==> config.mk <==
export PLATFORM = asap7
export DESIGN_NAME = pong_game_controller
export DESIGN_NICKNAME = d
export VERILOG_FILES = /design/src/rtl/pong_game_controller.sv
export SDC_FILE = /design/constraint.sdc
export NUM_CORES = 1
export LEC_CHECK = 0
export BUFFER_PORTS_ARGS = -buffer_cell BUFx2_ASAP7_75t_R
export CAP_MARGIN = 10
export CORE_MARGIN = 3
export CORE_UTILIZATION = 61
export CORNER = BC
export DETAILED_ROUTE_END_ITERATION = 6
export PLACE_DENSITY = 0.83
export SLEW_MARGIN = 20
export SYNTH_ARGS = -nofsm -noshare
export SYNTH_HDL_FRONTEND = slang
export SYNTH_SLANG_ARGS = --single-unit
==> constraint.sdc <==
# times in ps, capacitances in fF
create_clock -name clk -period 325 [get_ports clk]
set_input_delay 16.25 -clock clk [delete_from_list [all_inputs] [get_ports clk]]
set_output_delay 16.25 -clock clk [all_outputs]
set_load 2 [all_outputs]
==> src/rtl/pong_game_controller.sv <==
// Per-frame pong sequencer: paddle motion, ball motion and bounces, scoring,
// and the serve / play / point-hold / game-over state machine.
module pong_game_controller #(
    parameter int HEIGHT_COUNTER_SIZE = 9,
    parameter int WIDTH_COUNTER_SIZE  = 9,
    parameter int SCREEN_WIDTH        = 640,
    parameter int SCREEN_HEIGHT       = 480,
    parameter int PADDLE_1_X          = 16,
    parameter int PADDLE_2_X          = 616,
    parameter int PADDLE_WIDTH        = 8,
    parameter int PADDLE_HEIGHT       = 64,
    parameter int BALL_SIDE_SIZE      = 8,
    parameter int INITIAL_PADDLE_Y    = 208,
    parameter int INITIAL_BALL_X      = 316,
    parameter int INITIAL_BALL_Y      = 236,
    parameter int PADDLE_SPEED        = 4,
    parameter int BALL_SPEED          = 2,
    parameter int SCORE_WIDTH         = 4,
    parameter int MAX_SCORE           = 9,
    parameter int SCORE_HOLD_FRAMES   = 60
) (
    input  logic                          clk,
    input  logic                          rst,
    input  logic                          frame_tick,
    input  logic                          p1_up,
    input  logic                          p1_down,
    input  logic                          p2_up,
    input  logic                          p2_down,
    input  logic                          serve,
    output logic [HEIGHT_COUNTER_SIZE:0]  paddle_1_pos,
    output logic [HEIGHT_COUNTER_SIZE:0]  paddle_2_pos,
    output logic [WIDTH_COUNTER_SIZE:0]   ball_pos_x,
    output logic [HEIGHT_COUNTER_SIZE:0]  ball_pos_y,
    output logic [SCORE_WIDTH-1:0]        score_1,
    output logic [SCORE_WIDTH-1:0]        score_2,
    output logic [1:0]                    game_state
);

    localparam int HOLD_W = $clog2(SCORE_HOLD_FRAMES + 1);

    typedef logic [HEIGHT_COUNTER_SIZE:0]   ypos_t;
    typedef logic [WIDTH_COUNTER_SIZE:0]    xpos_t;
    typedef logic [HEIGHT_COUNTER_SIZE+1:0] yext_t;
    typedef logic [WIDTH_COUNTER_SIZE+1:0]  xext_t;
    typedef logic [SCORE_WIDTH-1:0]         score_t;
    typedef logic [HOLD_W-1:0]              hold_t;

    typedef enum logic [1:0] {
        S_IDLE      = 2'd0,
        S_PLAY      = 2'd1,
        S_SCORED    = 2'd2,
        S_GAME_OVER = 2'd3
    } state_t;

    localparam ypos_t  PADDLE_HOME   = ypos_t'(INITIAL_PADDLE_Y);
    localparam xpos_t  BALL_HOME_X   = xpos_t'(INITIAL_BALL_X);
    localparam ypos_t  BALL_HOME_Y   = ypos_t'(INITIAL_BALL_Y);
    localparam yext_t  PADDLE_MAX_Y  = yext_t'(SCREEN_HEIGHT - PADDLE_HEIGHT);
    localparam yext_t  PADDLE_STEP   = yext_t'(PADDLE_SPEED);
    localparam yext_t  PADDLE_H_Y    = yext_t'(PADDLE_HEIGHT);
    localparam yext_t  BALL_SIZE_Y   = yext_t'(BALL_SIDE_SIZE);
    localparam yext_t  BALL_STEP_Y   = yext_t'(BALL_SPEED);
    localparam yext_t  BALL_MAX_Y    = yext_t'(SCREEN_HEIGHT - BALL_SIDE_SIZE);
    localparam xext_t  BALL_SIZE_X   = xext_t'(BALL_SIDE_SIZE);
    localparam xext_t  BALL_STEP_X   = xext_t'(BALL_SPEED);
    localparam xext_t  BALL_MAX_X    = xext_t'(SCREEN_WIDTH - BALL_SIDE_SIZE);
    localparam xext_t  P1_FACE_X     = xext_t'(PADDLE_1_X + PADDLE_WIDTH);
    localparam xext_t  P2_FACE_X     = xext_t'(PADDLE_2_X);
    localparam xpos_t  P1_STOP_X     = xpos_t'(PADDLE_1_X + PADDLE_WIDTH);
    localparam xpos_t  P2_STOP_X     = xpos_t'(PADDLE_2_X - BALL_SIDE_SIZE);
    localparam ypos_t  BALL_CLAMP_Y  = ypos_t'(SCREEN_HEIGHT - BALL_SIDE_SIZE);
    localparam score_t SCORE_WIN     = score_t'(MAX_SCORE);
    localparam hold_t  HOLD_LAST     = hold_t'(SCORE_HOLD_FRAMES);

    state_t state_q, state_n;
    ypos_t  p1_q, p1_n, p2_q, p2_n;
    xpos_t  bx_q, bx_n;
    ypos_t  by_q, by_n;
    logic   dx_q, dx_n;   // 1 = moving right
    logic   dy_q, dy_n;   // 1 = moving down
    hold_t  hold_q, hold_n;
    score_t s1_q, s1_n, s2_q, s2_n;
    logic   serve_q;
    logic   serve_edge;

    yext_t  by_e, ny_e;
    xext_t  bx_e, nx_e;
    logic   hit_1, hit_2, point_1, point_2;

    function automatic ypos_t paddle_step(input ypos_t pos, input logic up, input logic dn);
        yext_t p;
        p = {1'b0, pos};
        if (up && !dn) begin
            if (p < PADDLE_STEP) p = '0;
            else                 p = p - PADDLE_STEP;
        end else if (dn && !up) begin
            p = p + PADDLE_STEP;
            if (p > PADDLE_MAX_Y) p = PADDLE_MAX_Y;
        end
        return p[HEIGHT_COUNTER_SIZE:0];
    endfunction

    function automatic logic y_overlap(input ypos_t ball_y, input ypos_t pad_y);
        yext_t b;
        yext_t p;
        b = {1'b0, ball_y};
        p = {1'b0, pad_y};
        return ((b + BALL_SIZE_Y) > p) && (b < (p + PADDLE_H_Y));
    endfunction

    assign serve_edge = serve & ~serve_q;

    always_ff @(posedge clk or negedge rst) begin
        if (!rst) begin
            state_q <= S_IDLE;
            p1_q    <= PADDLE_HOME;
            p2_q    <= PADDLE_HOME;
            bx_q    <= BALL_HOME_X;
            by_q    <= BALL_HOME_Y;
            dx_q    <= 1'b1;
            dy_q    <= 1'b1;
            hold_q  <= '0;
            s1_q    <= '0;
            s2_q    <= '0;
            serve_q <= 1'b0;
        end else begin
            state_q <= state_n;
            p1_q    <= p1_n;
            p2_q    <= p2_n;
            bx_q    <= bx_n;
            by_q    <= by_n;
            dx_q    <= dx_n;
            dy_q    <= dy_n;
            hold_q  <= hold_n;
            s1_q    <= s1_n;
            s2_q    <= s2_n;
            serve_q <= serve;
        end
    end

    // Ball candidates and collision tests use the pre-update paddle positions.
    always_comb begin
        by_e    = {1'b0, by_q};
        bx_e    = {1'b0, bx_q};
        ny_e    = dy_q ? (by_e + BALL_STEP_Y) : (by_e - BALL_STEP_Y);
        nx_e    = dx_q ? (bx_e + BALL_STEP_X) : (bx_e - BALL_STEP_X);
        hit_1   = !dx_q && (bx_e >= P1_FACE_X) && (nx_e <= P1_FACE_X) && y_overlap(by_q, p1_q);
        hit_2   = dx_q && ((bx_e + BALL_SIZE_X) <= P2_FACE_X) &&
                  ((nx_e + BALL_SIZE_X) >= P2_FACE_X) && y_overlap(by_q, p2_q);
        point_2 = !dx_q && !hit_1 && (bx_e < BALL_STEP_X);
        point_1 = dx_q && !hit_2 && (nx_e > BALL_MAX_X);
    end

    always_comb begin
        state_n = state_q;
        p1_n    = p1_q;
        p2_n    = p2_q;
        bx_n    = bx_q;
        by_n    = by_q;
        dx_n    = dx_q;
        dy_n    = dy_q;
        hold_n  = hold_q;
        s1_n    = s1_q;
        s2_n    = s2_q;

        case (state_q)
            S_IDLE: begin
                if (frame_tick) begin
                    p1_n = paddle_step(p1_q, p1_up, p1_down);
                    p2_n = paddle_step(p2_q, p2_up, p2_down);
                end
                bx_n = BALL_HOME_X;
                by_n = BALL_HOME_Y;
                if (serve_edge) state_n = S_PLAY;
            end

            S_PLAY: begin
                if (frame_tick) begin
                    p1_n = paddle_step(p1_q, p1_up, p1_down);
                    p2_n = paddle_step(p2_q, p2_up, p2_down);

                    if (dy_q) begin
                        if (ny_e >= BALL_MAX_Y) begin
                            by_n = BALL_CLAMP_Y;
                            dy_n = 1'b0;
                        end else begin
                            by_n = ny_e[HEIGHT_COUNTER_SIZE:0];
                        end
                    end else begin
                        if (by_e < BALL_STEP_Y) begin
                            by_n = '0;
                            dy_n = 1'b1;
                        end else begin
                            by_n = ny_e[HEIGHT_COUNTER_SIZE:0];
                        end
                    end

                    if (hit_1) begin
                        bx_n = P1_STOP_X;
                        dx_n = 1'b1;
                    end else if (hit_2) begin
                        bx_n = P2_STOP_X;
                        dx_n = 1'b0;
                    end else begin
                        bx_n = nx_e[WIDTH_COUNTER_SIZE:0];
                    end

                    // A point overrides this frame's motion, including any Y bounce.
                    if (point_1 || point_2) begin
                        bx_n   = BALL_HOME_X;
                        by_n   = BALL_HOME_Y;
                        dx_n   = point_1;
                        dy_n   = 1'b1;
                        hold_n = '0;
                        if (point_1) s1_n = s1_q + 1'b1;
                        else         s2_n = s2_q + 1'b1;
                        if ((s1_n == SCORE_WIN) || (s2_n == SCORE_WIN)) state_n = S_GAME_OVER;
                        else                                            state_n = S_SCORED;
                    end
                end
            end

            S_SCORED: begin
                if (frame_tick) begin
                    p1_n   = paddle_step(p1_q, p1_up, p1_down);
                    p2_n   = paddle_step(p2_q, p2_up, p2_down);
                    hold_n = hold_q + 1'b1;
                    if (hold_n == HOLD_LAST) state_n = S_PLAY;
                end
            end

            S_GAME_OVER: begin
                if (serve_edge) begin
                    s1_n    = '0;
                    s2_n    = '0;
                    bx_n    = BALL_HOME_X;
                    by_n    = BALL_HOME_Y;
                    p1_n    = PADDLE_HOME;
                    p2_n    = PADDLE_HOME;
                    dx_n    = 1'b1;
                    dy_n    = 1'b1;
                    hold_n  = '0;
                    state_n = S_IDLE;
                end
            end

            default: state_n = S_IDLE;
        endcase
    end

    assign paddle_1_pos = p1_q;
    assign paddle_2_pos = p2_q;
    assign ball_pos_x   = bx_q;
    assign ball_pos_y   = by_q;
    assign score_1      = s1_q;
    assign score_2      = s2_q;
    assign game_state   = state_q;

endmodule

### Word-level counts from Yosys, hierarchy flattened

Cells that the tools add are included.

* add/sub/neg operators: 16
* magnitude comparators: 16
* eq/ne operators: 16
* multiplexer cells: 68
* bitwise operators: 2
* reduce and logical (&&, ||, !) cells: 38

Operators by type and width (count)
* $mux 10: 22
* $pmux 10 s3: 2
* $mux 4: 13
* $pmux 10 s2: 2
* $mux 6: 4
* $add 10x2->11 const B: 2
* $add 10x3->11 const B: 2
* $add 10x4->11 const B: 2
* $add 10x7->11 const B: 2
* $gt 11x10->1: 2
* $gt 11x9->1 const B: 2
* $lt 10x11->1: 2
* $mux 11: 2
* $sub 10x2->11 const B: 2
* $lt 10x2->1 const B: 2
* $lt 10x3->1 const B: 2
* $sub 10x3->10 const B: 2
* $pmux 6 s3: 1
* $logic_and 1x1->1: 16
* $pmux 4 s2: 2
* $mux 2: 6
* $ne 2x2->1 const B: 6
* $reduce_and 3->1: 4
* $add 11x4->11 const B: 1
* other kinds (29): 53

* bits in registers: 59
* input port bits: 8
* output and inout port bits: 50
* word-level logic and storage cells: 167

### Longest topological paths before layout

Gate-level depths: netlist of run 1.

* depth in word-level cells: 19
* mapped depth: 12
* depth with buffers taken out: 9

### Least setup slack after synthesis of run 1

Ideal clock, no wire load.

* kind: reg2reg
* from: register bx_q[3], in the netlist ball_pos_x[3]
* to: register by_q[5], in the netlist ball_pos_y[5]
* setup time: 14.7 ps
* arrival: 283.8 ps
* data required time: 310.3 ps
* path slack: 26.5 ps
* stages on the path, launching flop included: 13
* period minus slack after synthesis: 298.5 ps
* cells stage by stage: DFFASRHQNx1 BUFx6f AND4x1 AO32x1 XNOR2x2 OA22x2 OR3x2 AO21x1 BUFx6f AND5x2 BUFx6f AOI21x1 OA22x2

* longest elaborated chain between the ends: 13

RTL lines
* from (decl): RTL line 77 `xpos_t bx_q, bx_n;`
* from (signal assigned): RTL line 130 `bx_q <= bx_n;`
* $sub 10x2->11 or $add 10x2->11 (tied branches): RTL line 146 `nx_e = dx_q ? (bx_e + BALL_STEP_X) : (bx_e - BALL_STEP_X);`
* $mux 11: RTL line 146
* $add 11x4->11: RTL line 149 `((nx_e + BALL_SIZE_X) >= P2_FACE_X) && y_overlap(by_q, p2_q);`
* $ge 11x10->1: RTL line 149
* $logic_and 1x1->1: RTL line 148 `hit_2 = dx_q && ((bx_e + BALL_SIZE_X) <= P2_FACE_X) &&`
* $logic_and 1x1->1: RTL line 149
* $logic_not 1->1: RTL line 151 `point_1 = dx_q && !hit_2 && (nx_e > BALL_MAX_X);`
* $logic_and 1x1->1 (2 in series): RTL line 151
* $logic_or 1x1->1 *: RTL line 209 `if (point_1 || point_2) begin`
* $mux 10 *: RTL line 209
* $mux 10 *: RTL line 178 `if (frame_tick) begin`
* $pmux 10 s3 *: RTL line 166 `case (state_q)`
* to (signal assigned): RTL line 131 `by_q <= by_n;`
* to (decl): RTL line 78 `ypos_t by_q, by_n;`

Mark *: on every way between the ends. The rest lies on a longest branch, timed or not. The select of a mux whose other input is x is not followed.
A chain may end at the register's enable or synchronous reset.

### Final worst setup path of run 1

* from: register bx_q[4], in the netlist ball_pos_x[4]
* to: register s2_q[0], in the netlist score_2[0]

* longest elaborated chain between the ends: 16

RTL lines
* $sub 10x2->11 or $add 10x2->11 (tied branches): RTL line 146
* $mux 11: RTL line 146
* $add 11x4->11: RTL line 149
* $ge 11x10->1: RTL line 149
* $logic_and 1x1->1: RTL line 148
* $logic_and 1x1->1: RTL line 149
* $logic_not 1->1: RTL line 151
* $logic_and 1x1->1 (2 in series): RTL line 151
* $mux 4: RTL line 215 `if (point_1) s1_n = s1_q + 1'b1;`
* $mux 4: RTL line 209
* $mux 4: RTL line 178
* $mux 4: RTL line 166
* $mux 4: RTL line 209
* $mux 4: RTL line 178
* $pmux 4 s2: RTL line 166
* to (signal assigned): RTL line 136 `s2_q <= s2_n;`
* to (decl): RTL line 82 `score_t s1_q, s1_n, s2_q, s2_n;`

Parallel ways exist; a longest one is shown, timed or not. The select of a mux whose other input is x is not followed.

==> results of run 1 <==
-- area by class of cell --
type	instances	area [sq um]	share of cell area, %
Multi-Input combinational cell	459	49.5	58.8
Tap cell	80	2.33	2.77
Inverter	69	3.02	3.58
Timing Repair Buffer	77	6.05	7.18
Clock buffer	5	0.510	0.605
Tie cell	59	2.58	3.06
Clock inverter	2	0.175	0.208
Sequential cell	53	20.1	23.8
-- worst register-to-register path: stages, from the launching register on --
cell and delay (ps):
DFFASRHQNx1 64, AND4x1 32, AO32x1 24, XNOR2x2 29, OA22x2 20, OR3x2 28, AO21x1 21, BUFx3 20
AO21x1 38, OR3x1 28, OA21x2 13
-- worst max path at each step --
stage | start | endpoint | slack [ps]
5_1_grt | ball_pos_x[4] | score_2[0] | 2
2_1_floorplan | ball_pos_x[3] | ball_pos_y[5] | 26
6_report | ball_pos_x[4] | score_2[0] | 7
3_5_place_dp | ball_pos_x[2] | score_1[0] | 13
4_1_cts | ball_pos_x[4] | score_2[0] | 10
3_3_place_gp | ball_pos_x[4] | score_2[0] | 18
-- metal layers --
| layer | up-vias | global-route usage [%] | share of wire, % |
|---|---|---|---|
| M7 | - | 0 | 0 |
| M6 | 0 | 0 | 0 |
| M5 | 0 | 1.15 | 2.3 |
| M4 | 52 | 2.74 | 16 |
| M3 | 621 | 14.6 | 49 |
| M2 | 3522 | 16.5 | 33 |
| M1 | 2373 | - | - |
-- sequential cells by signal (all words and copies together), names as in the netlist --
name,flops
hold_q,6
dx_q,1
serve_q,1
ball_pos_x,9
paddle_2_pos,8
game_state,2
score_1,4
score_2,4
paddle_1_pos,8
dy_q,1
ball_pos_y,9
-- per-stage QoR --
step	cells	power, uW	hold slack [ps]	setup slack [ps]
finish	804	1840	4.48	7.19
global route	804	1910	3.21	2.00
CTS	803	1840	1.12	9.84
detailed placement	793	1710	19.0	13.1
global placement	792	1690	18.9	17.9
floorplan	692	1530	-9.54	26.5
-- power groups by stage --
| stage | logic, uW | registers [uW] | clock network (uW) |
|---|---|---|---|
| 4_1_cts | 1250 | 455 | 130 |
| 3_3_place_gp | 1230 | 459 | 0 |
| 5_1_grt | 1310 | 465 | 135 |
| 2_1_floorplan | 1140 | 394 | 0 |
| 3_5_place_dp | 1250 | 463 | 0 |
| 6_report | 1260 | 457 | 127 |
-- cell usage after synthesis (10+ instances only) --
cell type,number
INVx1,69
AO21x1,62
DFFASRHQNx1,53
BUFx2,44
OR3x1,40
AND3x1,33
NAND2x1,31
AND2x2,29
XNOR2x2,27
AOI21x1,23
NOR2x1,23
OA21x2,23
OA211x2,21
OR2x2,18
OAI21x1,15
AO32x1,14
OR4x1,14
AO221x1,12
AND4x1,11
AOI22x1,10
-- cells by family after synthesis --
group / after synthesis / synth area share, %
adders and majority gates: 6 / 1.02
xor gates and xnor gates: 36 / 7.55
buffers and inverters: 121 / 9.35
DFF: 53 / 26.1
other: 2 / 0.114
AOI/OAI and AO/OA: 200 / 29.4
and+or+nand+nor: 217 / 26.5
==> results.py, run 1 <==
metrics = {
    "finish": {
        "drive_above_1_share_pct": 31.5,
        "final_cell_mix": "69 x INVx1, 62 x AO21x1, 55 x BUFx2",
        "layout.cells.most_common": "INVx1",
        "area_growth_pct": 9.61,
        "nets": 732,
        "diodes": 0,
        "fin_area_sq_um": 84.3,
        "post-route-util_pct": 69.8,
        "n_fill_cell": 646,
    },
    "timing": {
        "drv_slew": 0,
        "maxSlewHeadroom_pct": 46.5,
        "fmax_mhz": 3150,
        "clock_skew_ps": 3.57,
        "worst_pin_slew_ps": 171,
        "setup_viol": 0,
        "timing.final.crit_share_pct": 97.8,
        "rsz0062_at_grt": "false",
        "min_period_ps": 318,
        "finalSetupTns_ps": 0,
        "finalHoldViolations": 0,
    },
    "clock_network": {
        "cts_setup_buffers": 0,
        "cts-root-buf": "BUFx4",
        "cts_resized": 0,
        "ctsHoldBuffers": 3,
        "clkTransAtPathRegs_ps": 24,
        "cts_tree": "built",
        "ctsHtreeMaxLevel": 2,
        "cts_buffer_depth": 2,
        "cts_sinks": 53,
        "cts_made_buffers": 5,
        "clkLatencyLatePin_ps": 46,
    },
    "run_status": {
        "outcome": "finished clean",
    },
    "detailed_routing": {
        "drt_iter0_markers": 182,
        "first_pass_iters": 4,
        "wire_per_inst_microns": 2.31,
        "detail-route-antenna-nets": 0,
        "wl_m3_microns": 908,
        "totalWireLength_mm": 1.86,
        "route.detailed.drc": 0,
        "drt-m2-wl_microns": 605,
        "wl_m4_microns": 302,
        "vias": 6568,
        "routed_via_density": 8.17,
    },
    "die": {
        "rows": 40,
        "die_h_microns": 17.2,
        "initial_utilization_pct": 63.7,
        "die_w_microns": 17.2,
        "die_area_sq_um": 297,
        "core_sq_um": 121,
        "io_pins": 58,
    },
    "worst_setup_path": {
        "reg2regPathDepth": 10,
        "cp_num_buf_inv": 1,
        "worst_ep_required_time_ps": 369,
        "critPathMaxFanout": 10,
        "crit_chain": "AND4x1, AO32x1, XNOR2x2, OA22x2, OR3x2, AO21x1, BUFx3, AO21x1, OR3x1, OA21x2",
        "cp_common_cell": "AO21x1",
        "worst_setup_path_end_kind": "flop",
        "cp.arrival_ps": 362,
        "cp_num_cells": 10,
        "crit_type": "reg -> reg",
        "crit_slowest_cell": "DFFASRHQNx1",
        "r2r_slack_ps": 7,
        "critPathMaxStageDelay_ps": 64,
        "crit_path_start_kind": "flop",
        "r2r_start": "ball_pos_x[4]",
        "crit_family": "compound AO/OA/AOI/OAI gates",
        "r2r-end": "score_2[0]",
    },
    "global_route": {
        "grt_pass1_wl_mm": 2.92,
        "grtUsageTotal_pct": 7.23,
        "gr-total-overflow": 0,
        "grt_max_degree": 44,
        "grt_pass1_vias": 5616,
    },
    "placed_design": {
        "port_buffers": 51,
        "dpl_cell_area_sq_um": 83.3,
        "gp_routability_congestion": 0.611,
        "hpwlAfterDp_mm": 1.42,
    },
    "synth": {
        "ys.flop_type": "DFFASRHQNx1",
        "synth-async-reset-ratio_pct": 100,
        "synth_area_leaders": "DFFASRHQNx1 26%, AO21x1 7.1%, XNOR2x2 5.6%",
        "ys_seq_elements": 53,
        "synth_cell_type_count": 43,
        "synth_largest_area_cell": "DFFASRHQNx1",
        "syn_inst": 635,
        "yosysTopAreaCellShare_pct": 26.1,
        "yosys_warnings": 1,
        "synth-seq-area-share_pct": 26.1,
        "avgSynthCellArea_sq_um": 0.121,
        "netlist_area_sq_um": 76.9,
    },
    "min_path": {
        "hold_start": "p1_up",
        "hold_depth": 4,
        "whs_endpoint": "paddle_1_pos[9]",
        "hp-class": "in -> reg",
    },
    "power": {
        "ir_worst_vdd_uv": 12800,
        "seq_power_share_pct": 24.8,
        "p_switching_uw": 848,
        "comb_power_share_pct": 68.3,
        "pwr-share-clk_pct": 6.9,
        "power-per-cell-area_nw_per_um2": 21800,
        "switching_share_pct": 46.1,
        "p_int_uw": 993,
        "p_leak_uw": 0.0508,
    },
    "run": {
        "max-cap-violations": 0,
    },
}
(Power assumes the default switching activity.)
==> run 2, diff against run 1 <==
--- a/config.mk
+++ b/config.mk
@@ -7,12 +7,11 @@
 export LEC_CHECK = 0
 export BUFFER_PORTS_ARGS = -buffer_cell BUFx2_ASAP7_75t_R
 export CAP_MARGIN = 10
-export CORE_MARGIN = 3
 export CORE_UTILIZATION = 61
 export CORNER = BC
 export DETAILED_ROUTE_END_ITERATION = 6
-export PLACE_DENSITY = 0.83
-export SLEW_MARGIN = 20
+export PLACE_DENSITY = 0.86
+export SLEW_MARGIN = 10
 export SYNTH_ARGS = -nofsm -noshare
 export SYNTH_HDL_FRONTEND = slang
 export SYNTH_SLANG_ARGS = --single-unit
==> run 2 against run 1 <==
Total power up 1.7%. Worst setup slack better by 1.5 ps. Clock power up 16%. Count of clock-buffer cells in the layout grew 1. First-iteration DRC count grew 20%. Sequential power is essentially flat. Critical path depth increased by 1. Non-clock buffer count grew 3. Sequential share of layout area decreased by 0.25 points. Clock skew fell by 0.34 ps. Flip-flop and latch count unchanged. Critical endpoint unchanged. Highest routed layer unchanged.
==> results.py, run 2 (same netlist as run 1, synthesis figures left out) <==
metrics = {
    "run_status": {
        "outcome": "finished clean",
    },
    "worst_setup_path": {
        "crit_type": "reg -> reg",
        "crit_path_start_kind": "flop",
        "r2r_start": "ball_pos_x[2]",
        "r2r_slack_ps": 9,
        "cp_common_cell": "AO21x1",
        "critPathMaxStageDelay_ps": 59,
        "r2r-end": "score_2[0]",
        "critPathMaxFanout": 10,
        "worst_ep_required_time_ps": 359,
        "worst_setup_path_end_kind": "flop",
        "reg2regPathDepth": 11,
        "crit_chain": "BUFx3, OR5x1, OR4x1, AO21x1, AOI21x1, OR2x2, AO21x1, BUFx3, AO21x1, OR3x1, OA21x2",
        "cp.arrival_ps": 351,
        "crit_slowest_cell": "DFFASRHQNx1",
    },
    "timing": {
        "finalSetupTns_ps": 0,
        "fmax_mhz": 3160,
        "drv_slew": 0,
        "clock_skew_ps": 3.22,
        "min_period_ps": 316,
        "worst_pin_slew_ps": 165,
        "rsz0062_at_grt": "false",
        "maxSlewHeadroom_pct": 48.3,
        "setup_viol": 0,
        "finalHoldViolations": 0,
        "timing.final.crit_share_pct": 97.3,
    },
    "clock_network": {
        "cts_buffer_depth": 2,
        "clkTransAtPathRegs_ps": 24,
        "cts_sinks": 53,
        "ctsHtreeMaxLevel": 2,
        "cts_tree": "built",
        "cts_resized": 0,
        "cts-root-buf": "BUFx4",
        "clkLatencyLatePin_ps": 46,
        "cts_made_buffers": 5,
    },
    "power": {
        "power-per-cell-area_nw_per_um2": 22000,
        "p_leak_uw": 0.0516,
        "ir_worst_vdd_uv": 12600,
        "fin_total_pwr_uw": 1870,
    },
    "placed_design": {
        "port_buffers": 51,
        "hpwlAfterDp_mm": 1.31,
        "gp_routability_congestion": 0.609,
    },
    "detailed_routing": {
        "route.detailed.drc": 0,
        "routed_via_density": 8.03,
        "detail-route-antenna-nets": 0,
        "wl_m3_microns": 872,
        "highest_layer": "M5",
        "wl_m4_microns": 246,
        "wire_per_inst_microns": 2.16,
        "drt_iter0_markers": 219,
        "drt-m2-wl_microns": 590,
        "vias": 6508,
        "totalWireLength_mm": 1.75,
        "first_pass_iters": 4,
    },
    "global_route": {
        "grt_pass1_wl_mm": 2.79,
        "grt_pass1_vias": 5796,
        "grt_max_degree": 43,
        "grtUsageTotal_pct": 11.9,
        "gr-total-overflow": 0,
    },
    "min_path": {
        "hold_depth": 4,
        "hold_start": "p1_up",
        "hp-class": "in -> reg",
        "whs_endpoint": "paddle_1_pos[9]",
    },
    "finish": {
        "final_cell_mix": "69 x INVx1, 62 x AO21x1, 55 x BUFx2",
        "drive_above_1_share_pct": 31.9,
        "area_growth_pct": 10.8,
        "n_fill_cell": 651,
        "layout.cells.most_common": "INVx1",
        "diodes": 0,
        "nets": 735,
    },
    "die": {
        "initial_utilization_pct": 62.1,
        "core_sq_um": 124,
        "die_w_microns": 13.2,
        "die_h_microns": 13.2,
        "die_area_sq_um": 175,
        "rows": 41,
        "io_pins": 58,
    },
    "run": {
        "max-cap-violations": 0,
    },
}
[run 2: power by group]
group / internal (uW) / total (uW) / switching [uW]
combinational: 640 / 1270 / 626
clock: 56.3 / 147 / 90.5
sequential: 321 / 459 / 138
[run 2: how the worst max path moves through the flow]
stage / from / to / slack, ps / cells past startpoint
3_5_place_dp: ball_pos_x[2] / score_2[0] / 14 / 10
5_1_grt: ball_pos_x[2] / score_2[0] / 3 / 11
2_1_floorplan: ball_pos_x[3] / ball_pos_y[5] / 26 / 12
6_report: ball_pos_x[2] / score_2[0] / 9 / 11
4_1_cts: ball_pos_x[2] / score_2[0] / 10 / 10
3_3_place_gp: ball_pos_x[2] / score_2[0] / 19 / 10
[run 2: stage by stage]
stage	util [%]	instance area (sq um)	hold WS (ps)	std cells	setup WS, ps
after floorplan	-	79.4	-9.54	692	26.5
after CTS	68.6	84.9	2.91	807	10.5
after detailed placement	67.5	83.5	18.8	795	13.8
after global routing	68.8	85.2	3.49	810	2.68
after global placement	67.3	83.2	18.7	794	18.6
final	68.8	85.2	3.63	810	8.70
[run 2: critical path, delay by kind of cell (launching register included)]
family	cells	cell delay (ps)
DFF	1	59
AOI/OAI and AO/OA	5	95
and+or+nand+nor	4	105
buffers and inverters	2	41
[run 2: routing by layer]
| metal | vias to the layer above | GRT usage (%) |
|---|---|---|
| M7 | - | 0 |
| M5 | 0 | 2.35 |
| M4 | 46 | 2.16 |
| M3 | 574 | 24.3 |
| M1 | 2380 | - |
| M2 | 3508 | 29.1 |
| M6 | 0 | 0 |
[run 2: final cells by class]
cell class              instances  area, sq um  area share [%]
clock buffers                   6        0.685           0.804
multi-input cells             459         49.5            58.1
repair buffers                 80         6.49            7.62
inverters                      69         3.02            3.54
tie cells                      59         2.58            3.03
well taps                      82         2.39            2.81
clock inverters                 2        0.408           0.479
flip-flops and latches         53         20.1            23.6
[run 2: repair_timing]
action / in CTS / in global routing
hold buffers: 4 / 0
hold endpoints to repair: 9 / 0
setup buffers: 0 / 3
setup endpoints to repair: 0 / 2
